`src/rtl/display_pkg.sv`:
```
// Shared types and helpers for multiplexed display blocks (scanners, segment decoders).
package display_pkg;

    typedef enum logic [1:0] {
        IDLE  = 2'd0,
        BLANK = 2'd1,
        DRIVE = 2'd2
    } scan_state_e;

    function automatic int idx_w(input int digits);
        return (digits > 1) ? $clog2(digits) : 1;
    endfunction

endpackage

```
`src/rtl/next_digit_finder.sv`:
```
// Combinational search for the nearest enabled digit after idx_i in the dir_i direction,
// wrapping modulo digits_p; the current digit itself is never a candidate.
module next_digit_finder
    import display_pkg::*;
#(
    parameter int digits_p = 4,
    parameter int IW       = idx_w(digits_p)
) (
    input  logic [digits_p-1:0] mask_i,
    input  logic [IW-1:0]       idx_i,
    input  logic                dir_i,
    output logic [IW-1:0]       next_o,
    output logic                found_o
);

    int pos;

    // Walk from the farthest offset inward so the nearest enabled digit wins.
    always_comb begin
        next_o  = idx_i;
        found_o = 1'b0;
        pos     = 0;
        for (int k = digits_p - 1; k >= 1; k--) begin
            pos = dir_i ? (int'(idx_i) + digits_p - k) : (int'(idx_i) + k);
            if (pos >= digits_p) pos = pos - digits_p;
            if (mask_i[IW'(pos)]) begin
                next_o  = IW'(pos);
                found_o = 1'b1;
            end
        end
    end

endmodule

```
`src/rtl/digit_scanner.sv`:
```
// Multiplexed display scanner: slot counter, blank/drive sequencing, masked digit
// rotation and registered select/index/slot/blank outputs.
module digit_scanner
    import display_pkg::*;
#(
    parameter int digits_p     = 4,
    parameter int div_p        = 100000,
    parameter int blank_p      = 1000,
    parameter bit active_low_p = 1'b1
) (
    input  logic                         clk_i,
    input  logic                         rst_i,
    input  logic                         en_i,
    input  logic [digits_p-1:0]          mask_i,
    input  logic                         dir_i,
    output logic [digits_p-1:0]          sel_o,
    output logic [$clog2(digits_p)-1:0]  idx_o,
    output logic                         slot_o,
    output logic                         blank_o
);

    localparam int IW = idx_w(digits_p);
    localparam int CW = $clog2(div_p);
    localparam logic [CW-1:0]       CNT_LAST  = CW'(div_p - 1);
    localparam logic [CW-1:0]       CNT_BLANK = CW'(blank_p);
    localparam logic [digits_p-1:0] SEL_OFF   = {digits_p{active_low_p}};

    scan_state_e         state_q, state_d;
    logic [CW-1:0]       cnt_q, cnt_d;
    logic [IW-1:0]       idx_q, idx_d;
    logic [digits_p-1:0] sel_q, sel_d;
    logic                slot_q, slot_d;
    logic                blank_q, blank_d;
    logic [IW-1:0]       nxt_idx;
    logic                nxt_found;
    logic                live;

    next_digit_finder #(.digits_p(digits_p), .IW(IW)) u_find (
        .mask_i  (mask_i),
        .idx_i   (idx_q),
        .dir_i   (dir_i),
        .next_o  (nxt_idx),
        .found_o (nxt_found)
    );

    // Outputs are computed from the next-cycle counter/index so they line up with cnt.
    always_comb begin
        cnt_d   = '0;
        idx_d   = idx_q;
        slot_d  = 1'b0;
        state_d = IDLE;
        if (en_i) begin
            if (state_q == IDLE) begin
                slot_d = 1'b1;
            end else if (cnt_q == CNT_LAST) begin
                slot_d = 1'b1;
                if (nxt_found) idx_d = nxt_idx;
            end else begin
                cnt_d = cnt_q + 1'b1;
            end
            state_d = (cnt_d < CNT_BLANK) ? BLANK : DRIVE;
        end
        live    = (state_d == DRIVE) && mask_i[idx_d];
        sel_d   = SEL_OFF;
        if (live) sel_d[idx_d] = ~active_low_p;
        blank_d = ~live;
    end

    always_ff @(posedge clk_i or posedge rst_i) begin
        if (rst_i) begin
            state_q <= IDLE;
            cnt_q   <= '0;
            idx_q   <= '0;
            sel_q   <= SEL_OFF;
            slot_q  <= 1'b0;
            blank_q <= 1'b1;
        end else begin
            state_q <= state_d;
            cnt_q   <= cnt_d;
            idx_q   <= idx_d;
            sel_q   <= sel_d;
            slot_q  <= slot_d;
            blank_q <= blank_d;
        end
    end

    assign sel_o   = sel_q;
    assign idx_o   = idx_q;
    assign slot_o  = slot_q;
    assign blank_o = blank_q;

endmodule

```
`config.mk`:
```
export PLATFORM = ihp-sg13g2
export DESIGN_NAME = digit_scanner
export DESIGN_NICKNAME = d
export VERILOG_FILES = /design/src/rtl/display_pkg.sv /design/src/rtl/next_digit_finder.sv /design/src/rtl/digit_scanner.sv
export SDC_FILE = /design/constraint.sdc
export NUM_CORES = 1
export LEC_CHECK = 0
export ABC_AREA = 0
export BUFFER_PORTS_ARGS = -buffer_cell sg13g2_buf_4
export CAP_MARGIN = 20
export CORE_MARGIN = 20
export CORE_UTILIZATION = 58
export CTS_CLUSTER_DIAMETER = 60
export DETAILED_ROUTE_END_ITERATION = 10
export PLACE_DENSITY = 0.84
export SYNTH_ARGS = -nofsm -noshare
export SYNTH_HDL_FRONTEND = slang
export SYNTH_SLANG_ARGS = --single-unit
```
`constraint.sdc`:
```
create_clock -name clk_i -period 1.8 [get_ports clk_i]
set_input_delay 0.09 -clock clk_i [delete_from_list [all_inputs] [get_ports clk_i]]
set_output_delay 0.09 -clock clk_i [all_outputs]
set_load 0.02 [all_outputs]
```
# Word level (Yosys, flattened, before mapping)
# Cells that the tools add are included.
# totals
regBits	27
inputBits	8
output_inout_bits	8
# classes
addsub	11
n_lt_le_gt_ge	9
eq_ne	2
mux	39
n_bitwise	2
n_reduce_logical	3
# op_table
op	count
32-bit by 4-bit >= comparator with 1-bit output (second input constant)	3
32-bit two-way mux	3
17-bit two-way mux	4
32-bit by 2-bit subtractor with 32-bit output (second input constant)	1
32-bit by 3-bit subtractor with 32-bit output (second input constant)	1
2-bit two-way mux	12
17-bit by 1-bit adder with 17-bit output (second input constant)	1
17-bit == test (second input constant)	1
17-bit by 10-bit less-than comparator with 1-bit output (second input constant)	1
1-bit two-way mux	14
2-bit by 4-bit less-than comparator with 1-bit output (second input constant)	3
1-bit binary-select mux with 2-bit select	4
2-bit by 2-bit adder with 3-bit output (second input constant)	2
2-bit by 1-bit subtractor with 2-bit output (second input constant)	3
4-bit by 2-bit subtractor with 5-bit output (second input constant)	1
2-bit by 3-bit adder with 4-bit output (second input constant)	1
4-bit two-way mux	1
4-bit inverter	1
2-bit by 1-bit adder with 3-bit output (second input constant)	1
2-bit by 3-bit less-than comparator with 1-bit output (second input constant)	1
1-bit demux with 2-bit select	1
2-bit == test (second input constant)	1
2-bit by 1-bit >= comparator with 1-bit output (second input constant)	1
1-bit logical AND	2
other kinds (2)	2

# Longest topological paths before layout
# Gate-level depths: netlist of run 1.
# depth
ltp_word	21
mapped_depth	8
mapped_depth_nobuf	8

# Cells and area by module
# Synthesis of run 1 repeated with hierarchy kept, for this count alone.
# unflattened
cells_unflattened	177
area_unflattened_um2	2821.1
# modules_own_cells
mod	instances	cells_per_inst	area_per_inst_um2	seq_area_each_um2
digit_scanner	1	136	2407.7	1322.7
next_digit_finder	1	41	413.5	0.0

# Least setup slack after synthesis of run 1
# OpenSTA, ideal clock, no wires.
# synth_path
path_kind	flip-flop to flip-flop
startpoint	register cnt_q[0]
endpoint	register sel_q[2] (netlist: sel_o[2])
setup_ns	0.120
arrival_time_ns	1.352
setup_slack_ns	0.328
stages_incl_launch_ff	9
n_path_buf	0
synth_period_minus_slack_ns	1.472
cell_sequence	dfrbpq_1 -> nand4_1 -> nor4_2 -> nand4_1 -> nand2_1 -> a22oi_1 -> a21o_2 -> inv_4 -> and4_1
# synth_via
elab_chain_cells	10
word_cells_on_any_way	22
# synth_lines
element	line	source
from (decl)	digit_scanner.sv:29	logic [CW-1:0] cnt_q, cnt_d;
from (signal assigned)	digit_scanner.sv:79	cnt_q <= cnt_d;
17-bit by 1-bit adder with 17-bit output / 17-bit == test (equally long branches)	digit_scanner.sv:59, digit_scanner.sv:55	
17-bit two-way mux (*)	digit_scanner.sv:55	end else if (cnt_q == CNT_LAST) begin
17-bit two-way mux (*)	digit_scanner.sv:53	if (state_q == IDLE) begin
17-bit two-way mux (*)	digit_scanner.sv:52	if (en_i) begin
17-bit by 10-bit less-than comparator with 1-bit output (*)	digit_scanner.sv:61	state_d = (cnt_d < CNT_BLANK) ? BLANK : DRIVE;
2-bit two-way mux (*)	digit_scanner.sv:61	
2-bit two-way mux (*)	digit_scanner.sv:52	
via state_d[1]	digit_scanner.sv:28	scan_state_e state_q, state_d;
2-bit == test (*)	digit_scanner.sv:63	live = (state_d == DRIVE) && mask_i[idx_d];
1-bit logical AND (*)	digit_scanner.sv:63	
4-bit two-way mux (*)	digit_scanner.sv:65	if (live) sel_d[idx_d] = ~active_low_p;
to (signal assigned)	digit_scanner.sv:81	sel_q <= sel_d;
to (decl)	digit_scanner.sv:31	logic [digits_p-1:0] sel_q, sel_d;
# The timed path passes the listed nets; every way through them passes the cells marked *. The select of a mux whose other input is x is not followed.

# Final worst setup path of run 1
# layout_path
startpoint	register cnt_q[15]
endpoint	register blank_q (netlist: blank_o)
# layout_via
elab_chain_cells	10
word_cells_on_any_way	16
# layout_lines
element	line	source
17-bit by 1-bit adder with 17-bit output / 17-bit == test (equally long branches)	digit_scanner.sv:59, digit_scanner.sv:55	
17-bit two-way mux	digit_scanner.sv:55	
17-bit two-way mux	digit_scanner.sv:53	
17-bit two-way mux	digit_scanner.sv:52	
17-bit by 10-bit less-than comparator with 1-bit output	digit_scanner.sv:61	
2-bit two-way mux	digit_scanner.sv:61	
2-bit two-way mux	digit_scanner.sv:52	
2-bit == test	digit_scanner.sv:63	
1-bit logical AND (*)	digit_scanner.sv:63	
1-bit inverter (*)	digit_scanner.sv:66	blank_d = ~live;
to (signal assigned)	digit_scanner.sv:83	blank_q <= blank_d;
to (decl)	digit_scanner.sv:33	logic blank_q, blank_d;
# Every way passes the cells marked *; elsewhere a longest branch is shown, timed or not. The select of a mux whose other input is x is not followed.

==> results of run 1 <==
[flip-flops by register name (all words and copies together), names as in the netlist]
name     flops
blank_o      1
cnt_q       17
idx_o        2
sel_o        4
slot_o       1
state_q      2
[timing repair]
action | 4_1_cts | 5_1_grt
hold endpoints to repair | 0 | 0
resized for setup | 0 | 1
endpoints found under the setup margin | 0 | 3
[cell usage in the layout, fill, tap and decap left out]
master	netlist	final
and3_1	3	3
inv_1	18	19
and4_1	4	4
mux4_1	1	1
nor3_1	4	4
buf_4	0	15
nor4_2	1	2
nor4_1	3	2
nand3b_1	1	1
nand4_1	4	4
a21o_1	2	2
a221oi_1	2	2
o21ai_1	9	9
nand3_1	7	7
or2_2	1	1
buf_1	1	7
a21o_2	1	1
nor2_1	27	27
mux2_1	1	1
nand2b_1	8	8
and2_1	3	3
nand2_1	14	14
a21oi_1	7	7
xor2_1	10	10
or2_1	4	4
dfrbpq_1	27	27
inv_4	1	1
a22oi_1	3	3
xnor2_1	7	7
a21oi_2	1	1
buf_2	0	6
[worst max path at each step]
stage | slack [ns] | from | end | depth (start not counted)
5_1_grt | 0.008 | cnt_q[7]$_DFF_PP0_ | blank_o$_DFF_PP1_ | 7
3_3_place_gp | 0.15 | cnt_q[15]$_DFF_PP0_ | blank_o$_DFF_PP1_ | 7
6_report | 0.16 | cnt_q[15]$_DFF_PP0_ | blank_o$_DFF_PP1_ | 7
2_1_floorplan | 0.33 | cnt_q[0]$_DFF_PP0_ | sel_o[2]$_DFF_PP1_ | 8
3_5_place_dp | 0.09 | cnt_q[7]$_DFF_PP0_ | blank_o$_DFF_PP1_ | 7
4_1_cts | 0.05 | cnt_q[7]$_DFF_PP0_ | blank_o$_DFF_PP1_ | 7
[synthesized netlist by cell type]
cell	instances	area (sq um)
a21o_1	2	25.4
a21o_2	1	14.5
a21oi_1	7	63.5
a21oi_2	1	14.5
a221oi_1	2	29.0
a22oi_1	3	32.5
and2_1	3	27.2
and3_1	3	38.1
and4_1	4	58.1
buf_1	1	7.26
dfrbpq_1	27	1320
inv_1	18	98.0
inv_4	1	10.9
mux2_1	1	18.1
mux4_1	1	38.1
nand2_1	14	102
nand2b_1	8	72.6
nand3_1	7	63.5
nand3b_1	1	12.7
nand4_1	4	43.5
nor2_1	27	196
nor3_1	4	36.3
nor4_1	3	32.7
nor4_2	1	21.8
o21ai_1	9	81.6
or2_1	4	36.3
or2_2	1	10.9
xnor2_1	7	102
xor2_1	10	145
[power breakdown]
| part | switching [mW] | internal, mW |
|---|---|---|
| Sequential | 0.00229 | 0.799 |
| Clock | 0.117 | 0.0576 |
| Combinational | 0.0283 | 0.0201 |
[logic make-up after synthesis]
logic type | after synthesis
AO/OA/AOI/OAI | 25
XOR/XNOR | 17
buffers and inverters | 20
flip-flops | 27
multiplexers | 2
AND/OR/NAND/NOR | 84
[worst max-delay path: stages, from the launching register on]
cell	delay, ns
dfrbpq_1	0.26
nand2_1	0.09
nor4_2	0.24
nand4_1	0.25
a221oi_1	0.27
nand2b_1	0.14
a22oi_1	0.08
a221oi_1	0.17
[area by class of cell]
cell class                 instances  area [sq um]
multi-input combinational        128          1330
clock inverter                     1          5.44
inverter                          19           109
fill                             211          1320
timing repair buffer              23           278
sequential                        27          1320
clock buffer                       5          45.4
[layer usage]
metal   GRT usage [%]  vias up
Metal5              0        -
Metal4              0        0
Metal3           8.51       51
Metal2           16.7      595
Metal1              -      670
==> metrics.md, run 1 <==
| Metric | Value |
|---|---|
| Synth warnings | `1` |
| Synth Cell Area | `roughly 0.0028 sq mm` |
| Critical path data required time | `approximately 1.9 ns` |
| CP Class | `reg2reg` |
| Clk root buf | `buf_2` |
| Via count | `roughly 1300` |
| Dpl cell area | `0.00302 sq mm` |
| Cell variety after synth | `29` |
| Hold slack | `between 0.05 and 0.06 ns` |
| # Max-Cap Violations | `0` |
| RSZ-0062 raised after global routing | `no` |
| Min-delay src | `en_i` |
| Fin crit share | `around nine tenths` |
| First-pass GRT wire length | `a little over 8000 um` |
| Maximum clock frequency | `roughly 610 MHz` |
| Worst Hold Endpoint | `slot_o$_DFF_PP0_` |
| CTS tree | `done` |
| Relative slew margins | `between 80 and 90%` |
| Main combinational cell family by area after synthesis | `simple AND/OR/NAND/NOR gates` |
| Clock transition at path regs | `around 0.080 ns` |
| Initial Utilization | `a little over three fifths` |
| Hold Crit Depth | `3` |
| Tapcells | `0` |
| Critical Path Fanout Max | `6` |
| Final min period | `between 1.5 and 2 ns` |
| Initial antenna violation count | `0` |
| Routed Metal3 length | `~1900 um` |
| Setup_tns | `0 ns` |
| Final setup viols | `0` |
| Total chip power | `just over 1 mW` |
| Layout area overhead | `12.1%` |
| N_diodes | `0` |
| Initial DRC count | `92` |
| CTS Buf Count | `5` |
| Metal2 Routed Length | `approximately 2600 um` |
| Fin worst setup slack | `between 0.15 and 0.2 ns` |
| Final Hold Viols | `0` |
| Vias/cell | `between 6 and 7` |
| Fin cells | `~200` |
| Gr ovfl total | `0` |
| GRT Overall Usage | `~6%` |
| Leak pwr | `97.0 nW` |
| Htree depth | `2` |
| Placed cell count | `197` |
| Highest metal used | `Metal4` |
| Compound-cell area share of the yosys netlist | `9.48%` |
| Synth Register Bits | `27` |
| Mux share of post-synthesis cell area | `2.04%` |
| Pins over their fanout limit | `0` |
| Xor-xnor portion of the synthesized cell area | `~9.0%` |
| DR DRC count | `0` |
| Worst-case reg-to-reg path depth | `7` |
| First-pass detailed-route iteration total | `4` |
| Worst reg2reg startpoint | `cnt_q[15]$_DFF_PP0_` |
| Synth Net Count | `roughly 180` |
| Gate Count Post-Synth | `~180` |
| Routed WL | `~4800 um` |
| Register area share after synthesis | `48.0%` |
| Max-slew violations | `0` |
| Wirelength per Cell | `23.5 um` |
| Syn avg cell area | `~16 sq um` |
| Tightest Hold Check Type | `in2reg` |
| I/O pins | `16` |
| Pre-CTS setup slack | `roughly 0.087 ns` |
| Clk_skew | `~0.0066 ns` |
| Share of cells above drive strength 1 | `a little over an eighth` |
| Worst R2R Setup Slack | `0.16 ns` |
| Simple-gate share of the synthesized area | `a little over a quarter` |
| Core area | `~0.0044 sq mm` |
| Reg2reg end | `blank_o$_DFF_PP1_` |
| Cell Rows | `17` |
| Die area | `around 0.012 sq mm` |
| Worst setup SP type | `register` |
| Die Wd | `109 um` |
| Post-DP HPWL | `roughly 3700 um` |
| RD Place Congestion | `approximately 0.50` |
| Status | `finished clean` |
| Post-CTS setup buffer count | `0` |
| Fin util | `between 60% and 70%` |
| Largest net degree at the start of global routing | `9` |
| Antenna-violating nets left | `0` |
| Power Dens Cells | `between 300 and 400 mW/mm^2` |
| Finished Cell Area | `around 0.0031 sq mm` |
| IO buf count | `15` |
| Die Height | `109 um` |
| CTS Buffer Depth | `2` |
| Peak VDD IR | `0.00473 V` |
| Vias in the first global route | `1309` |
| Worst-margin pin slew | `about 0.30 ns` |
| Nets@finish | `between 200 and 250` |
| Post-CTS Hold Buffers | `0` |
| Crit. End Element | `register` |
| Metal4 wire len | `about 240 um` |
| Clock Sink Count | `27` |
| Worst Path Arrival | `1.70 ns` |
| Worst-skew pair later-pin latency | `0.21 ns` |
Power figures use the tool's default switching activity.
==> run 2: changes to the inputs <==
Settings changed: RECOVER_POWER set to 25.
==> metrics.md, run 2 (same netlist as run 1, synthesis figures left out) <==
| Metric | Value |
|---|---|
| I/O pins | `16 (unchanged)` |
| Fin util | `69.9% (was 70.0%)` |
| Worst-path cell chain | `nand2_1 -> nor4_2 -> nand4_1 -> a221oi_1 -> nand2b_1 -> a22oi_1 -> a221oi_1 (unchanged)` |
| Initial antenna violation count | `0 (unchanged)` |
| Clock transition at path regs | `0.08 ns (about the same)` |
| Worst Path Arrival | `1.70 ns (about the same)` |
| Net Sw Power | `148 uW (was 147 uW)` |
| Vias/cell | `6.46 (was 6.48)` |
| DR DRC count | `0 (unchanged)` |
| Core area | `0.00441 sq mm (unchanged)` |
| Worst reg2reg startpoint | `cnt_q[15]$_DFF_PP0_ (unchanged)` |
| Post-DP HPWL | `3730 um (unchanged)` |
| Max-slew violations | `0 (unchanged)` |
| Number of flip-flops in the largest register | `17 (unchanged)` |
| Most frequent cells in the layout | `27 x nor2_1, 27 x dfrbpq_1, 19 x inv_1 (unchanged)` |
| Routed WL | `4780 um (unchanged)` |
| Fin crit share | `91.0% (was 91.1%)` |
| Maximum clock frequency | `610 MHz (about the same)` |
| Post-CTS setup buffer count | `0 (unchanged)` |
| Status | `finished clean (unchanged)` |
| N_diodes | `0 (unchanged)` |
| Final min period | `1.64 ns (about the same)` |
| Peak VDD IR | `0.00473 V (about the same)` |
| Gr ovfl total | `0 (unchanged)` |
| Crit-path max cell delay | `0.27 ns (about the same)` |
| Tightest Hold Check Type | `in2reg (unchanged)` |
| Routed Metal3 length | `1940 um (about the same)` |
| Worst-skew pair later-pin latency | `0.21 ns (about the same)` |
| Slowest CP cell | `a221oi_1 (unchanged)` |
| Comb pwr share | `4.7% (about the same)` |
| Wirelength per Cell | `23.5 um (unchanged)` |
| # Max-Cap Violations | `0 (unchanged)` |
| Critical path data required time | `1.86 ns (about the same)` |
| Cell Rows | `17 (unchanged)` |
| Setup_tns | `0 ns (unchanged)` |
| Clock Power Share | `17.1% (was 17.0%)` |
| Htree depth | `2 (unchanged)` |
| Min-delay src | `en_i (unchanged)` |
| IO buf count | `15 (unchanged)` |
| Relative slew margins | `88.0% (unchanged)` |
| RD Place Congestion | `0.496 (unchanged)` |
| Pins over their fanout limit | `0 (unchanged)` |
| First-pass detailed-route iteration total | `4 (unchanged)` |
| Critical Path Fanout Max | `6 (unchanged)` |
| Via count | `1311 (was 1316)` |
| Reg2reg end | `blank_o$_DFF_PP1_ (unchanged)` |
| Layout area overhead | `12.0% (was 12.1%)` |
| CTS tree | `done (unchanged)` |
| Tapcells | `0 (unchanged)` |
| Worst-case reg-to-reg path depth | `7 (unchanged)` |
| Internal power | `876 uW (was 877 uW)` |
| Initial Utilization | `62.4% (unchanged)` |
| First-pass GRT wire length | `8040 um (unchanged)` |
| Leak pwr | `96.8 nW (was 97.0 nW)` |
| Reg power frac | `78.3% (about the same)` |
| Die Wd | `109 um (unchanged)` |
| CTS Buf Count | `5 (unchanged)` |
| Antenna-violating nets left | `0 (unchanged)` |
| Share of cells above drive strength 1 | `12.3% (was 13.3%)` |
| CP Class | `reg2reg (unchanged)` |
| CTS Buffer Depth | `2 (unchanged)` |
| GRT Overall Usage | `6.03% (unchanged)` |
| Net Sw Frac | `14.4% (about the same)` |
| Metal2 Routed Length | `2600 um (was 2590 um)` |
| Final Hold Viols | `0 (unchanged)` |
| Power Dens Cells | `332 mW/mm^2 (about the same)` |
| Worst R2R Setup Slack | `0.16 ns (about the same)` |
| Die Height | `109 um (unchanged)` |
| Nets@finish | `212 (unchanged)` |
| Clk_skew | `0.00562 ns (was 0.00658 ns)` |
| Worst setup SP type | `register (unchanged)` |
| Largest net degree at the start of global routing | `9 (unchanged)` |
| Clk root buf | `buf_2 (unchanged)` |
| Clock Sink Count | `27 (unchanged)` |
| Crit. End Element | `register (unchanged)` |
| Vias in the first global route | `1309 (unchanged)` |
| Most used cell, CP | `a221oi_1 (unchanged)` |
| Metal4 wire len | `241 um (was 242 um)` |
| Initial DRC count | `72 (was 92)` |
| Die area | `0.0119 sq mm (unchanged)` |
| Worst-margin pin slew | `0.301 ns (unchanged)` |
| RSZ-0062 raised after global routing | `no (unchanged)` |
| Final setup viols | `0 (unchanged)` |
| Placed cell count | `197 (unchanged)` |
| Biggest register | `cnt_q (unchanged)` |
| Hold Crit Depth | `3 (unchanged)` |
| Total chip power | `1.02 mW (about the same)` |
| Fin cells | `203 (unchanged)` |
| Worst Hold Endpoint | `slot_o$_DFF_PP0_ (unchanged)` |
==> run 2: cell count changes in the layout (fill, tap and decap cells not counted), sizes merged <==
cell / before / now
buf: 28 / 27
dlygate4sd2: 0 / 1
==> run 2: how the worst max path moves through the flow <==
stage                   startpoint            endpoint
2_1_floorplan   cnt_q[0]$_DFF_PP0_  sel_o[2]$_DFF_PP1_
3_3_place_gp   cnt_q[15]$_DFF_PP0_   blank_o$_DFF_PP1_
3_5_place_dp    cnt_q[7]$_DFF_PP0_   blank_o$_DFF_PP1_
4_1_cts         cnt_q[7]$_DFF_PP0_   blank_o$_DFF_PP1_
5_1_grt         cnt_q[7]$_DFF_PP0_   blank_o$_DFF_PP1_
6_report       cnt_q[15]$_DFF_PP0_   blank_o$_DFF_PP1_
==> run 2: area by class of cell <==
cell class              count  area, sq um
inverters                  19          109
fillers                   212         1330
flip-flops and latches     27         1320
repair buffers             23          276
clock buffers               5         45.4
multi-input cells         128         1330
clock inverters             1         5.44
==> run 2: worst max-delay path: cells and delay by family (launching register included) <==
kind               cells  cell delay [ns]
AOI/OAI and AO/OA      3             0.52
DFF                    1             0.26
and+or+nand+nor        4             0.72
==> run 2: timing repair <==
| action | 4_1_cts | 5_1_grt |
|---|---|---|
| hold buffers | 0 | 0 |
| gates resized for setup | 0 | 1 |
| setup endpoints to repair | 0 | 3 |
==> run 2: power groups by stage <==
stage          logic, mW  registers (mW)  clock network [mW]
2_1_floorplan     0.0246           0.818                   0
3_3_place_gp      0.0454           0.818                   0
3_5_place_dp      0.0479           0.818                   0
4_1_cts           0.0481           0.801               0.176
5_1_grt           0.0532           0.799               0.198
6_report          0.0480           0.801               0.175
==> run 2: through the flow <==
stage / hold slack [ns] / setup WS (ns) / area (sq um)
floorplan: 0.174 / 0.328 / 2750
global placement: 0.271 / 0.148 / 3020
detailed placement: 0.272 / 0.0875 / 3020
CTS: 0.0459 / 0.0511 / 3080
global route: 0.0413 / 0.00808 / 3080
finish: 0.0508 / 0.161 / 3080
==> run 2: routing by layer <==
layer | up-vias | global-route usage, % | part of all wire, %
Metal1 | 670 | - | -
Metal2 | 590 | 16.7 | 54
Metal3 | 51 | 8.51 | 41
Metal4 | 0 | 0 | 5.0
Metal5 | - | 0 | 0
